===== config.mk =====
export PLATFORM = asap7
export DESIGN_NAME = pixel_write_packer_flat
export DESIGN_NICKNAME = d
export VERILOG_FILES = /design/src/rtl/discotective_pkg.sv /design/src/rtl/pixel_write_packer_if.sv /design/src/rtl/packer_fifo.sv /design/src/rtl/pixel_write_packer.sv /design/src/flat_wrapper.sv
export SDC_FILE = /design/constraint.sdc
export NUM_CORES = 1
export LEC_CHECK = 0
export ABC_AREA = 1
export BUFFER_PORTS_ARGS = -buffer_cell BUFx2_ASAP7_75t_R
export CAP_MARGIN = 20
export CELL_PAD_IN_SITES_DETAIL_PLACEMENT = 0
export CELL_PAD_IN_SITES_GLOBAL_PLACEMENT = 1
export CORE_ASPECT_RATIO = 1.4
export CORE_MARGIN = 1
export CORE_UTILIZATION = 52
export CORNER = WC
export DETAILED_ROUTE_END_ITERATION = 10
export PLACE_DENSITY_LB_ADDON = 0.25
export SLEW_MARGIN = 10
export SYNTH_ARGS = -nofsm -noshare
export SYNTH_HDL_FRONTEND = slang
export SYNTH_SLANG_ARGS = --single-unit

===== constraint.sdc =====
# times in ps, capacitances in fF
create_clock -name iCLK -period 706 [get_ports iCLK]
set_input_delay 105.9 -clock iCLK [delete_from_list [all_inputs] [get_ports iCLK]]
set_output_delay 105.9 -clock iCLK [all_outputs]
set_load 2 [all_outputs]

===== src/rtl/discotective_pkg.sv =====
// Shared types and constants for the binary-image SDRAM write path.
// Holds bus widths, the packer state encoding and the default frame size.
package discotective_pkg;

  localparam int ADDR_W = 23;
  localparam int DATA_W = 16;

  // 640x480 one-bit pixels packed 16 per word.
  localparam int FRAME_WORDS_DEFAULT = 19200;

  typedef enum logic [1:0] {
    IDLE = 2'd0,
    PACK = 2'd1,
    DONE = 2'd2
  } packer_state_t;

  // Shift one pixel into a partially built word. LSB-first shifts right and
  // enters at the top, so after 16 pixels the first one sits in bit 0;
  // MSB-first shifts left and enters at the bottom, leaving it in bit 15.
  function automatic logic [DATA_W-1:0] shift_pixel(input logic [DATA_W-1:0] word,
                                                   input logic              pix,
                                                   input logic              msb_first);
    if (msb_first) begin
      shift_pixel = {word[DATA_W-2:0], pix};
    end else begin
      shift_pixel = {pix, word[DATA_W-1:1]};
    end
  endfunction

endpackage


===== src/rtl/pixel_write_packer_if.sv =====
// Pixel input and write-master output bundle for pixel_write_packer.
//
// Handshake: odata/oaddr are valid whenever ovalid=1 and are held stable until
// a rising edge where ovalid=1 and ibusy=0; that edge is the transfer and the
// next word (if any) is presented after it. ibusy acts as an inverted ready.
interface pixel_write_packer_if;
  import discotective_pkg::*;

  // Pixel side
  logic              iframe_start;
  logic [ADDR_W-1:0] ibase_addr;
  logic              ipixel;
  logic              ipixel_valid;

  // Write-master side
  logic              ibusy;
  logic [DATA_W-1:0] odata;
  logic [ADDR_W-1:0] oaddr;
  logic              ovalid;
  logic              oframe_done;
  logic              ooverflow;

  // Current FSM state, for observation only
  packer_state_t     dbg_state;

  modport master (
    input  iframe_start, ibase_addr, ipixel, ipixel_valid, ibusy,
    output odata, oaddr, ovalid, oframe_done, ooverflow, dbg_state
  );

  modport slave (
    output iframe_start, ibase_addr, ipixel, ipixel_valid, ibusy,
    input  odata, oaddr, ovalid, oframe_done, ooverflow, dbg_state
  );

endinterface


===== src/rtl/packer_fifo.sv =====
// Synchronous show-ahead FIFO of {addr,data} entries for the packer.
// A push while full is accepted only if a pop happens on the same edge.
module packer_fifo #(
  parameter int WIDTH = 39,
  parameter int DEPTH = 4
) (
  input  logic                     iCLK,
  input  logic                     iRST,
  input  logic                     ipush,
  input  logic [WIDTH-1:0]         idata,
  input  logic                     ipop,
  output logic [WIDTH-1:0]         odata,
  output logic                     ofull,
  output logic                     oempty,
  output logic [$clog2(DEPTH):0]   ocount
);

  localparam int PW = $clog2(DEPTH);
  localparam int CW = PW + 1;

  logic [WIDTH-1:0] mem_q [DEPTH];
  logic [PW-1:0]    wr_ptr_q;
  logic [PW-1:0]    rd_ptr_q;
  logic [CW-1:0]    count_q;
  logic             wr_en;
  logic             rd_en;

  assign oempty = (count_q == '0);
  assign ofull  = (count_q == CW'(DEPTH));
  assign rd_en  = ipop && !oempty;
  assign wr_en  = ipush && (!ofull || rd_en);
  assign odata  = mem_q[rd_ptr_q];
  assign ocount = count_q;

  // Storage array: written on accepted pushes, never reset.
  always_ff @(posedge iCLK) begin
    if (wr_en) begin
      mem_q[wr_ptr_q] <= idata;
    end
  end

  // Pointers and occupancy; pointers wrap naturally because DEPTH is a power of two.
  always_ff @(posedge iCLK) begin
    if (iRST) begin
      wr_ptr_q <= '0;
      rd_ptr_q <= '0;
      count_q  <= '0;
    end else begin
      if (wr_en) wr_ptr_q <= wr_ptr_q + PW'(1);
      if (rd_en) rd_ptr_q <= rd_ptr_q + PW'(1);
      count_q <= count_q + CW'(wr_en) - CW'(rd_en);
    end
  end

endmodule


===== src/rtl/pixel_write_packer.sv =====
// Packs a stream of binarized pixels into 16-bit words and queues each word
// with its SDRAM word address for a downstream write master.
// Optional build macro PACKER_MSB_FIRST_EN: place the first pixel of each word
// in bit 15 instead of bit 0.
// FIFO_DEPTH must be a power of two in the range 2..16.
module pixel_write_packer
  import discotective_pkg::*;
#(
  parameter int FRAME_WORDS = FRAME_WORDS_DEFAULT,
  parameter int FIFO_DEPTH  = 4
) (
  input logic iCLK,
  input logic iRST,
  pixel_write_packer_if.master bus
);

  localparam int WCW = $clog2(FRAME_WORDS + 1);
  localparam int FW  = ADDR_W + DATA_W;
  localparam int CW  = $clog2(FIFO_DEPTH) + 1;

`ifdef PACKER_MSB_FIRST_EN
  localparam logic MSB_FIRST = 1'b1;
`else
  localparam logic MSB_FIRST = 1'b0;
`endif

  packer_state_t     state_q;
  logic [3:0]        bit_cnt_q;
  logic [WCW-1:0]    word_cnt_q;
  logic [WCW-1:0]    word_cnt_d;
  logic [ADDR_W-1:0] addr_q;
  logic [DATA_W-1:0] shift_q;
  logic [DATA_W-1:0] shift_d;
  logic              overflow_q;
  logic              frame_done_q;

  logic              pix_take;
  logic              push;
  logic              pop;
  logic              last_pop;
  logic [FW-1:0]     head;
  logic              fifo_full;
  logic              fifo_empty;
  logic [CW-1:0]     fifo_count;

  // A restart pulse wins over a pixel on the same cycle, so that pixel is lost.
  always_comb begin
    pix_take   = (state_q == PACK) && bus.ipixel_valid && !bus.iframe_start;
    shift_d    = shift_pixel(shift_q, bus.ipixel, MSB_FIRST);
    push       = pix_take && (bit_cnt_q == 4'hF);
    pop        = !fifo_empty && !bus.ibusy;
    last_pop   = (state_q == DONE) && pop && (fifo_count == CW'(1));
    word_cnt_d = word_cnt_q + WCW'(1);
  end

  packer_fifo #(
    .WIDTH (FW),
    .DEPTH (FIFO_DEPTH)
  ) u_fifo (
    .iCLK   (iCLK),
    .iRST   (iRST),
    .ipush  (push),
    .idata  ({addr_q, shift_d}),
    .ipop   (pop),
    .odata  (head),
    .ofull  (fifo_full),
    .oempty (fifo_empty),
    .ocount (fifo_count)
  );

  // Frame FSM with its counters, address and registered status outputs.
  always_ff @(posedge iCLK) begin
    if (iRST) begin
      state_q      <= IDLE;
      bit_cnt_q    <= '0;
      word_cnt_q   <= '0;
      addr_q       <= '0;
      shift_q      <= '0;
      overflow_q   <= 1'b0;
      frame_done_q <= 1'b0;
    end else begin
      frame_done_q <= last_pop;
      if (bus.iframe_start) begin
        // Restart discards the partial word; queued words keep their addresses.
        state_q    <= PACK;
        bit_cnt_q  <= '0;
        word_cnt_q <= '0;
        addr_q     <= bus.ibase_addr;
        if (state_q == IDLE) overflow_q <= 1'b0;
      end else begin
        case (state_q)
          IDLE: ;
          PACK: begin
            if (pix_take) begin
              shift_q   <= shift_d;
              bit_cnt_q <= bit_cnt_q + 4'd1;
              if (push) begin
                // Address and word count advance even if the word is dropped.
                addr_q     <= addr_q + ADDR_W'(1);
                word_cnt_q <= word_cnt_d;
                if (fifo_full && !pop) overflow_q <= 1'b1;
                if (word_cnt_d == WCW'(FRAME_WORDS)) state_q <= DONE;
              end
            end
          end
          DONE: begin
            if (fifo_empty || last_pop) state_q <= IDLE;
          end
          default: state_q <= IDLE;
        endcase
      end
    end
  end

  assign bus.ovalid      = !fifo_empty;
  assign bus.odata       = fifo_empty ? '0 : head[DATA_W-1:0];
  assign bus.oaddr       = fifo_empty ? '0 : head[FW-1:DATA_W];
  assign bus.oframe_done = frame_done_q;
  assign bus.ooverflow   = overflow_q;
  assign bus.dbg_state   = state_q;

endmodule

===== src/flat_wrapper.sv =====
// flat-port wrapper written by rule: the top's interface ports become plain ports
module pixel_write_packer_flat import discotective_pkg::*;
#(
  parameter int FRAME_WORDS = FRAME_WORDS_DEFAULT,
  parameter int FIFO_DEPTH  = 4
)
  (iCLK, iRST, bus_iframe_start, bus_ibase_addr, bus_ipixel, bus_ipixel_valid, bus_ibusy, bus_odata, bus_oaddr, bus_ovalid, bus_oframe_done, bus_ooverflow, bus_dbg_state);
  pixel_write_packer_if bus_i ();
  input logic iCLK;
  input logic iRST;
  input wire logic [$bits(bus_i.iframe_start)-1:0] bus_iframe_start;
  input wire logic [$bits(bus_i.ibase_addr)-1:0] bus_ibase_addr;
  input wire logic [$bits(bus_i.ipixel)-1:0] bus_ipixel;
  input wire logic [$bits(bus_i.ipixel_valid)-1:0] bus_ipixel_valid;
  input wire logic [$bits(bus_i.ibusy)-1:0] bus_ibusy;
  output wire logic [$bits(bus_i.odata)-1:0] bus_odata;
  output wire logic [$bits(bus_i.oaddr)-1:0] bus_oaddr;
  output wire logic [$bits(bus_i.ovalid)-1:0] bus_ovalid;
  output wire logic [$bits(bus_i.oframe_done)-1:0] bus_oframe_done;
  output wire logic [$bits(bus_i.ooverflow)-1:0] bus_ooverflow;
  output wire logic [$bits(bus_i.dbg_state)-1:0] bus_dbg_state;
  assign bus_i.iframe_start = bus_iframe_start;
  assign bus_i.ibase_addr = bus_ibase_addr;
  assign bus_i.ipixel = bus_ipixel;
  assign bus_i.ipixel_valid = bus_ipixel_valid;
  assign bus_i.ibusy = bus_ibusy;
  assign bus_odata = bus_i.odata;
  assign bus_oaddr = bus_i.oaddr;
  assign bus_ovalid = bus_i.ovalid;
  assign bus_oframe_done = bus_i.oframe_done;
  assign bus_ooverflow = bus_i.ooverflow;
  assign bus_dbg_state = bus_i.dbg_state;
  pixel_write_packer #(.FRAME_WORDS(FRAME_WORDS), .FIFO_DEPTH(FIFO_DEPTH)) u_core (.iCLK(iCLK), .iRST(iRST), .bus(bus_i));
endmodule

==> flow_metrics.py, run 1 <==
metrics = {
    "worst_setup_path": {
        "worstPathArrival_ps": 533,
        "cp_slowest_cell": "DFFHQNx3",
        "critical_path.most_common_cell": "AO21x1",
        "cp_cell_sequence": "INVx3 -> BUFx3 -> AO21x1 -> AO21x1 -> AOI21x1 -> BUFx2",
        "critical_path.startpoint_type": "register",
        "kind_of_critical_path": "register to primary output",
        "worst_path_largest_cell_delay_ps": 114,
        "cpLargestDelayFamily": "buffers and inverters",
        "critical_path.max_fanout": 25,
        "buffers_inverters_on_critical_path": 3,
        "timing.critical_path.to_type": "primary output",
        "crit_required_ps": 600,
    },
    "detailed_routing": {
        "drt_pre_antenna_iters": 4,
        "antenna_violating_nets_left": 0,
        "detail_route.vias_per_cell": 6.97,
        "initial_detailed_routing_violation_count": 192,
        "routed_wirelength_um": 2780,
        "wl_per_cell_um": 1.99,
        "remaining_drc_errors": 0,
        "vias": 9748,
    },
    "logic_synthesis": {
        "syn-mean-instance-area_um2": 0.128,
        "synth_cell_types": 32,
        "yosysWarnings": 1,
        "synthCells": 1181,
        "synth_fp_nets": 1211,
        "synth_seq_area_share": 0.435,
        "synth.cell_area_um2": 152,
        "yosys_register_bits": 226,
    },
    "placed_design": {
        "gp_congestion": 0.533,
        "hpwlAfterDp_um": 1760,
        "portBuffers": 72,
        "pre_cts_slack_ps": 81.3,
        "place.detailed.instances": 1337,
    },
    "timing": {
        "timing.fmax_ghz": 1.56,
        "worst_slew_pin_slew_ps": 249,
        "finalHoldViolCount": 0,
        "fin_tns_setup_ps": 0,
        "ratio_of_final_minimum_period_to_clock_period": 0.906,
        "report.final.slew_viol_count": 0,
        "fin_ws_ps": 66.6,
        "final_setup_violation_count": 0,
        "clock-skew-final_ps": 12.1,
        "timing.max_slew.rel_slack": 0.222,
        "setup_repair_after_global_routing_missed_its_margin": "no",
        "post-route-min-period_ps": 639,
    },
    "layout": {
        "nNetsFinal": 1262,
        "antenna_cells_inserted": 0,
        "layout-area-overhead-vs-synth_pct": 7.71,
        "final_layout_size_suffix_gt1_frac": 0.219,
        "layout.core_utilization": 0.569,
        "most_frequent_cells_in_the_layout": "AO21x1, DFFHQNx1, NOR2x1",
        "layoutNonFillerInstCount": 1398,
        "layout.cells.most_common": "AO21x1",
    },
    "cts": {
        "root_buffer": "BUFx4",
        "worst_setup_hold_path_clk_slew_ps": 24,
        "clock_sink_count": 226,
        "cts.path.max_buffers": 3,
        "post_cts.resized_instances": 0,
        "cts.htree.levels": 1,
        "tritoncts.num_buffers": 27,
        "clk-insertion-delay-late_ps": 145,
        "post_cts.repair.setup_buffers": 0,
        "tritoncts": "built",
    },
    "floorplan": {
        "core-area_um2": 287,
        "fp.dieArea_um2": 365,
        "row_count": 74,
        "boundaryPins": 73,
        "die_width_um": 16.4,
        "floorplan.die.height_um": 22.2,
        "initial_core_util": 0.528,
    },
    "min_path": {
        "hp-class": "input port to register",
    },
    "grt": {
        "grt_first_pass_wirelength_um": 4510,
        "global_route.overflow_total": 0,
        "maximum_number_of_pins_on_one_net_before_global_route_repair": 79,
        "grt_use_total": 0.0938,
        "grt_pass1_vias": 9282,
    },
    "power": {
        "pwr_density_cell_nw_per_um2": 4750,
        "ir_worst_vdd_uv": 1940,
        "post-layout-total-power_uw": 776,
        "cellLeakagePower_nw": 1960,
    },
    "flow_run": {
        "cap_viol_max_count": 0,
    },
    "status": {
        "status": "complete, no violations",
    },
}
## layer usage
metal / wire [µm] / vias up / track usage / part of all wire
M7: 0 / - / 0 / 0
M2: 1130 / 5307 / 0.218 / 0.41
M3: 1390 / 348 / 0.198 / 0.50
M4: 191 / 60 / 0.0191 / 0.069
M6: 0 / 0 / 0 / 0
M1: - / 4033 / - / -
M5: 69 / 0 / 0.0206 / 0.025
## through the flow
step | area (µm²) | hold WS [ps]
finish | 163 | 13.6
global route | 163 | 3.43
CTS | 163 | 0.584
detailed placement | 156 | 78.3
global placement | 156 | 77.6
floorplan | 152 | 75.6
## report_power, final
group,internal (mW),switching (mW)
registers,0.310,0.00880
logic,0.0962,0.121
clock network,0.133,0.104
total,0.539,0.234
## flip-flops by register name (all words and copies together) (netlist names), named ones only
register and flops:
u_core.u_fifo.wr_ptr_q 2, u_core.word_cnt_q 15, u_core.u_fifo.mem_q 156, u_core.addr_q 23
u_core.u_fifo.rd_ptr_q 2, u_core.bus.oframe_done 1, u_core.bus.dbg_state 2, u_core.shift_q 15
u_core.bit_cnt_q 4, u_core.u_fifo.ocount 3, u_core.bus.ooverflow 1
## path summary, 6_finish.rpt
kind / from / endpoint / slack, ps / cells past startpoint
max: register / bus_oaddr[21] / 67 / 6
min: bus_ibase_addr[9] / u_core.addr_q[9]$_SDFFE_PP0P_ / 14 / 3
max reg2reg: u_core.bus.dbg_state[1]$_SDFFE_PP0P_ / u_core.addr_q[4]$_SDFFE_PP0P_ / 77 / 8
min reg2reg: u_core.word_cnt_q[6]$_SDFFE_PP0P_ / u_core.word_cnt_q[6]$_SDFFE_PP0P_ / 77 / 1
## area by class of cell
class,instances,area (µm²)
fill,1614,124
multi-input combinational,778,74.1
sequential,226,65.9
timing repair buffer,107,8.18
clock buffer,46,6.55
tap,148,4.32
inverter,92,4.14
clock inverter,1,0.117
## cell families (layout without fill, tap and decap cells)
logic type	Yosys count	after routing	synth area share
AND/OR/NAND/NOR	303	303	0.182
XOR/XNOR	9	9	0.00952
AO/OA/AOI/OAI	465	465	0.295
buffers and inverters	177	246	0.0768
adder cells (fa/ha/maj)	1	1	0.00135
flip-flops	226	226	0.435
## Yosys cell counts, drive strengths merged
master,instances,area share
AND2,10,0.0058
AND3,30,0.017
AND4,2,0.0013
AND5,1,0.00077
AO21,327,0.19
AO22,5,0.0043
AO32,1,0.00077
AOI21,59,0.045
AOI22,10,0.0096
BUF,85,0.050
DFFHQN,226,0.43
FA,1,0.0013
INV,92,0.027
NAND2,40,0.023
NAND3,9,0.0095
NOR2,193,0.11
NOR3,3,0.0032
OA21,51,0.034
OA211,6,0.0046
OAI21,6,0.0046
OR2,3,0.0017
OR3,10,0.0059
OR4,2,0.0013
XNOR2,1,0.0011
XOR2,8,0.0085
## worst reg2reg max path: stages (launching register included)
cell and delay, ps:
DFFHQNx1 107, NAND2x1 28, OR3x1 58, NOR2x2 66, BUFx2 93, NOR2x1 120
AO22x1 79, AO21x1 34, AND2x2 29
## what timing repair did
action / in CTS / in global routing
setup endpoints to repair: 0 / 0
hold buffers: 13 / 1
hold endpoints to repair: 13 / 4
No activity file was read; power rests on OpenSTA's default activity.
==> inputs of run 2 (changes only) <==
CAP_MARGIN = 40   (was 20)
CORE_ASPECT_RATIO = 0.5   (was 1.4)
==> run 2 against run 1 <==
Against the previous run: non-clock buffer count fell by 17; largest cell class unchanged; design area fell by 2.9%; critical path type unchanged; sequential power barely moved; worst hold slack improved by 8.3 ps; register-to-register slack improved by 26 ps; critical endpoint is now bus_odata[11]; routed wire length rose by 0.54%; utilization fell by 1.5 points; clock power fell by 13%; setup slack improved by 11 ps; critical path depth did not move.
==> flow_metrics.py, run 2 (synthesis results as in run 1) <==
metrics = {
    "layout": {
        "final.fill_count": 1475,
        "layoutNonFillerInstCount": 1295,
        "largest_register_ffs": 156,
        "layout-area-overhead-vs-synth_pct": 4.60,
        "final_area_um2": 159,
        "antenna_cells_inserted": 0,
        "layout.cells.most_common": "AO21x1",
        "final_layout_size_suffix_gt1_frac": 0.191,
        "nNetsFinal": 1231,
        "registers.top_by_ff_count": "u_core.u_fifo.mem_q",
        "layout.core_utilization": 0.554,
        "layout_top_registers": "u_core.u_fifo.mem_q x156, u_core.addr_q x23",
        "most_frequent_cells_in_the_layout": "AO21x1, DFFHQNx1, NOR2x1",
    },
    "timing": {
        "hold_slack_ps": 21.9,
        "timing.fmax_ghz": 1.59,
        "post-route-min-period_ps": 629,
        "setup_repair_after_global_routing_missed_its_margin": "no",
        "fin_tns_setup_ps": 0,
        "fin_ws_ps": 77.5,
        "ratio_of_final_minimum_period_to_clock_period": 0.890,
        "worst_slew_pin_slew_ps": 257,
        "final_setup_violation_count": 0,
        "finalHoldViolCount": 0,
        "clock-skew-final_ps": 12.3,
        "timing.max_slew.rel_slack": 0.196,
        "report.final.slew_viol_count": 0,
    },
    "cts": {
        "root_buffer": "BUFx8",
        "clock_sink_count": 226,
        "post_cts.resized_instances": 0,
        "cts.htree.levels": 1,
        "post_cts.repair.setup_buffers": 0,
        "cts_hold_buffers": 0,
        "worst_setup_hold_path_clk_slew_ps": 30,
        "tritoncts": "built",
        "clk-insertion-delay-late_ps": 115,
        "tritoncts.num_buffers": 13,
        "cts.path.max_buffers": 3,
    },
    "detailed_routing": {
        "remaining_drc_errors": 0,
        "wire_length_on_m4_um": 237,
        "m2Wirelength_um": 1220,
        "antenna_violating_nets_left": 0,
        "detailroute.wirelength.m3_um": 1280,
        "routed_wirelength_um": 2800,
        "detail_route.vias_per_cell": 7.57,
        "drt_pre_antenna_iters": 4,
        "initial_detailed_routing_violation_count": 224,
        "vias": 9798,
        "wl_per_cell_um": 2.16,
    },
    "grt": {
        "global_route.overflow_total": 0,
        "maximum_number_of_pins_on_one_net_before_global_route_repair": 79,
        "grt_pass1_vias": 9178,
        "grt_use_total": 0.0922,
        "grt_first_pass_wirelength_um": 4440,
    },
    "placed_design": {
        "place.detailed.instances": 1274,
        "hpwlAfterDp_um": 1770,
        "portBuffers": 72,
        "pre_cts_slack_ps": 113,
        "placed_area_um2": 154,
        "gp_congestion": 0.540,
    },
    "power": {
        "ir_worst_vdd_uv": 1790,
        "clock_power_share": 0.278,
        "comb_power_share": 0.293,
        "post-layout-total-power_uw": 744,
        "pwr-share-seq": 0.429,
        "switching_share": 0.307,
        "total_switching_power_uw": 229,
        "cellLeakagePower_nw": 1930,
        "intPower_uw": 513,
        "pwr_density_cell_nw_per_um2": 4690,
    },
    "floorplan": {
        "die_width_um": 26.1,
        "floorplan.die.height_um": 14.1,
        "core-area_um2": 286,
        "boundaryPins": 73,
        "row_count": 44,
        "initial_core_util": 0.530,
        "fp.dieArea_um2": 368,
    },
    "status": {
        "status": "complete, no violations",
    },
    "worst_setup_path": {
        "kind_of_critical_path": "register to primary output",
        "critical_path.startpoint_type": "register",
        "cp_slowest_cell": "DFFHQNx3",
        "timing.critical_path.to_type": "primary output",
        "crit_required_ps": 600,
        "cp_cell_sequence": "INVx3 -> BUFx6f -> AO21x1 -> AO21x1 -> AOI21x1 -> BUFx2",
        "worstPathArrival_ps": 523,
        "worst_path_largest_cell_delay_ps": 112,
        "critical_path.most_common_cell": "AO21x1",
        "buffers_inverters_on_critical_path": 3,
        "timing.reg2reg.setup_slack_ps": 103,
        "cpLargestDelayFamily": "buffers and inverters",
        "critical_path.max_fanout": 41,
    },
    "min_path": {
        "hp-class": "input port to register",
    },
    "flow_run": {
        "cap_viol_max_count": 0,
    },
}
[run 2: cell count changes in the layout (fill, tap and decap cells not counted), sizes merged]
| cell | change |
|---|---|
| BUF | -43 |
[run 2: layer usage]
layer  global-route usage  vias to the layer above  share of wire
M3                  0.182                      429           0.46
M1                      -                     3959              -
M5                 0.0124                        0          0.021
M2                  0.232                     5344           0.44
M7                      0                        -              0
M6                      0                        0              0
M4                 0.0208                       66          0.085
[run 2: final cells by class]
cell class	instances	area (µm²)	area share
Sequential cell	226	65.9	0.416
Tap cell	88	2.57	0.0162
Inverter	92	4.14	0.0261
Clock inverter	1	0.0729	0.000460
Multi-Input combinational cell	778	74.1	0.467
Timing Repair Buffer	90	7.07	0.0446
Clock buffer	20	4.72	0.0298
[run 2: path summary, 6_finish.rpt]
kind,from,to,depth (start not counted)
worst max-delay path,register,bus_odata[11],6
worst min-delay path,bus_ibase_addr[18],u_core.addr_q[18]$_SDFFE_PP0P_,3
worst min register to register,u_core.word_cnt_q[6]$_SDFFE_PP0P_,u_core.word_cnt_q[6]$_SDFFE_PP0P_,1
worst max register to register,u_core.bus.dbg_state[0]$_SDFFE_PP0P_,u_core.u_fifo.mem_q[1][34]$_DFFE_PP_,10
[run 2: power groups by stage]
stage                     Combinational [mW]  Sequential (mW)  Clock (mW)
after CTS                              0.221            0.320       0.208
after detailed placement               0.221            0.329           0
final                                  0.218            0.319       0.207
after floorplan                        0.157            0.328           0
after global routing                   0.232            0.320       0.216
after global placement                 0.220            0.329           0
[run 2: worst min-delay path, cell delays in order]
cell and delay [ps]:
BUFx2 24, AOI22x1 15, AOI21x1 15
==> inputs of run 3 (changes only) <==
MAX_ROUTING_LAYER = M5   (was default)
==> run 3 against run 2 <==
Against the previous run: die area did not move; routed wire length is 0.32% higher; worst hold slack improved by 3.0 ps; sequential power about the same; critical path depth unchanged; global-route usage up 2.9 points; critical endpoint unchanged; largest cell class unchanged.
==> flow_metrics.py, run 3 (synthesis results as in run 1) <==
metrics = {
    "power": {
        "ir_worst_vdd_uv": 2150,
        "cellLeakagePower_nw": 1920,
        "pwr_density_cell_nw_per_um2": 4660,
    },
    "grt": {
        "grt_first_pass_wirelength_um": 4500,
        "global_route.overflow_total": 0,
        "grt_pass1_vias": 9305,
        "grt_use_total": 0.121,
        "maximum_number_of_pins_on_one_net_before_global_route_repair": 79,
    },
    "timing": {
        "setup_repair_after_global_routing_missed_its_margin": "no",
        "post-route-min-period_ps": 629,
        "clock-skew-final_ps": 8.52,
        "fin_tns_setup_ps": 0,
        "worst_slew_pin_slew_ps": 266,
        "timing.max_slew.rel_slack": 0.170,
        "ratio_of_final_minimum_period_to_clock_period": 0.890,
        "hold_slack_ps": 24.9,
        "report.final.slew_viol_count": 0,
        "timing.fmax_ghz": 1.59,
        "final_setup_violation_count": 0,
        "finalHoldViolCount": 0,
    },
    "cts": {
        "post_cts.resized_instances": 0,
        "root_buffer": "BUFx8",
        "tritoncts": "built",
        "clk-insertion-delay-late_ps": 113,
        "post_cts.repair.setup_buffers": 0,
        "tritoncts.num_buffers": 13,
        "clock_sink_count": 226,
        "cts.path.max_buffers": 3,
        "cts.htree.levels": 1,
        "worst_setup_hold_path_clk_slew_ps": 25,
        "cts_hold_buffers": 0,
    },
    "detailed_routing": {
        "detail_route.vias_per_cell": 7.58,
        "vias": 9814,
        "drt_pre_antenna_iters": 3,
        "initial_detailed_routing_violation_count": 251,
        "remaining_drc_errors": 0,
        "routed_wirelength_um": 2810,
        "antenna_violating_nets_left": 0,
        "wl_per_cell_um": 2.17,
    },
    "layout": {
        "multi_input_comb_area_um2": 74.1,
        "final.fill_count": 1503,
        "final_layout_size_suffix_gt1_frac": 0.191,
        "registers.top_by_ff_count": "u_core.u_fifo.mem_q",
        "largest_register_ffs": 156,
        "nNetsFinal": 1231,
        "sequential_cell_area_um2": 65.9,
        "most_frequent_cells_in_the_layout": "AO21x1, DFFHQNx1, NOR2x1",
        "layout-area-overhead-vs-synth_pct": 4.61,
        "layout_top_registers": "u_core.u_fifo.mem_q x156, u_core.addr_q x23",
        "antenna_cells_inserted": 0,
        "layout.cells.most_common": "AO21x1",
    },
    "floorplan": {
        "initial_core_util": 0.530,
        "floorplan.die.height_um": 14.1,
        "row_count": 44,
        "boundaryPins": 73,
        "fp.dieArea_um2": 368,
        "die_width_um": 26.1,
        "core-area_um2": 286,
    },
    "min_path": {
        "hp-class": "input port to register",
    },
    "worst_setup_path": {
        "worstPathArrival_ps": 523,
        "critical_path.most_common_cell": "AO21x1",
        "timing.critical_path.to_type": "primary output",
        "buffers_inverters_on_critical_path": 3,
        "cp_cell_sequence": "INVx3 -> BUFx6f -> AO21x1 -> AO21x1 -> AOI21x1 -> BUFx2",
        "crit_required_ps": 600,
        "kind_of_critical_path": "register to primary output",
        "critical_path.startpoint_type": "register",
        "worst_path_largest_cell_delay_ps": 114,
        "cpLargestDelayFamily": "buffers and inverters",
        "cp_slowest_cell": "DFFHQNx3",
        "critical_path.max_fanout": 41,
    },
    "placed_design": {
        "portBuffers": 72,
        "gp_congestion": 0.574,
        "hpwlAfterDp_um": 1780,
    },
    "status": {
        "status": "complete, no violations",
    },
    "flow_run": {
        "cap_viol_max_count": 0,
    },
}
## run 3: worst register-to-register path, stage by stage, from the launching register on
cell,delay (ps)
DFFHQNx1,99
INVx3,23
NAND2x1,21
OR3x1,59
NOR2x2,35
INVx3,43
OR3x2,77
NOR2x2,66
BUFx5,86
NOR2x1,39
AO21x1,36
## run 3: worst paths after layout
check / start / endpoint / slack, ps / cells past startpoint
max: register / bus_odata[11] / 77 / 6
min: bus_ibase_addr[20] / u_core.addr_q[20]$_SDFFE_PP0P_ / 25 / 3
max reg2reg: u_core.bus.dbg_state[0]$_SDFFE_PP0P_ / u_core.u_fifo.mem_q[1][11]$_DFFE_PP_ / 113 / 10
min reg2reg: u_core.word_cnt_q[6]$_SDFFE_PP0P_ / u_core.word_cnt_q[6]$_SDFFE_PP0P_ / 80 / 1
## run 3: per-layer routing
layer / track usage / wire, µm
M7: - / 0
M6: - / 0
M5: 0.0120 / 59
M4: 0.0219 / 215
M3: 0.183 / 1280
M2: 0.236 / 1250
## run 3: power breakdown
part | switching (mW) | total, mW | internal (mW)
clock | 0.100 | 0.201 | 0.101
sequential | 0.00872 | 0.319 | 0.310
combinational | 0.122 | 0.219 | 0.0958
## run 3: layout make-up
cell class / count / area share
multi-input cells: 778 / 0.467
flip-flops and latches: 226 / 0.416
repair buffers: 90 / 0.0446
clock buffers: 19 / 0.0277
inverters: 92 / 0.0261
well taps: 88 / 0.0162
clock inverters: 2 / 0.00267
## run 3: metrics by stage
| stage | worst slack [ps] | instance area, µm² | utilization | instances | power [mW] |
|---|---|---|---|---|---|
| after global placement | 124 | 154 | 0.538 | 1274 | 0.549 |
| after global routing | 52.5 | 159 | 0.554 | 1295 | 0.762 |
| after floorplan | 197 | 152 | - | 1181 | 0.485 |
| after detailed placement | 118 | 154 | 0.538 | 1274 | 0.550 |
| final | 77.5 | 159 | 0.554 | 1295 | 0.739 |
| after CTS | 68.7 | 159 | 0.554 | 1295 | 0.744 |
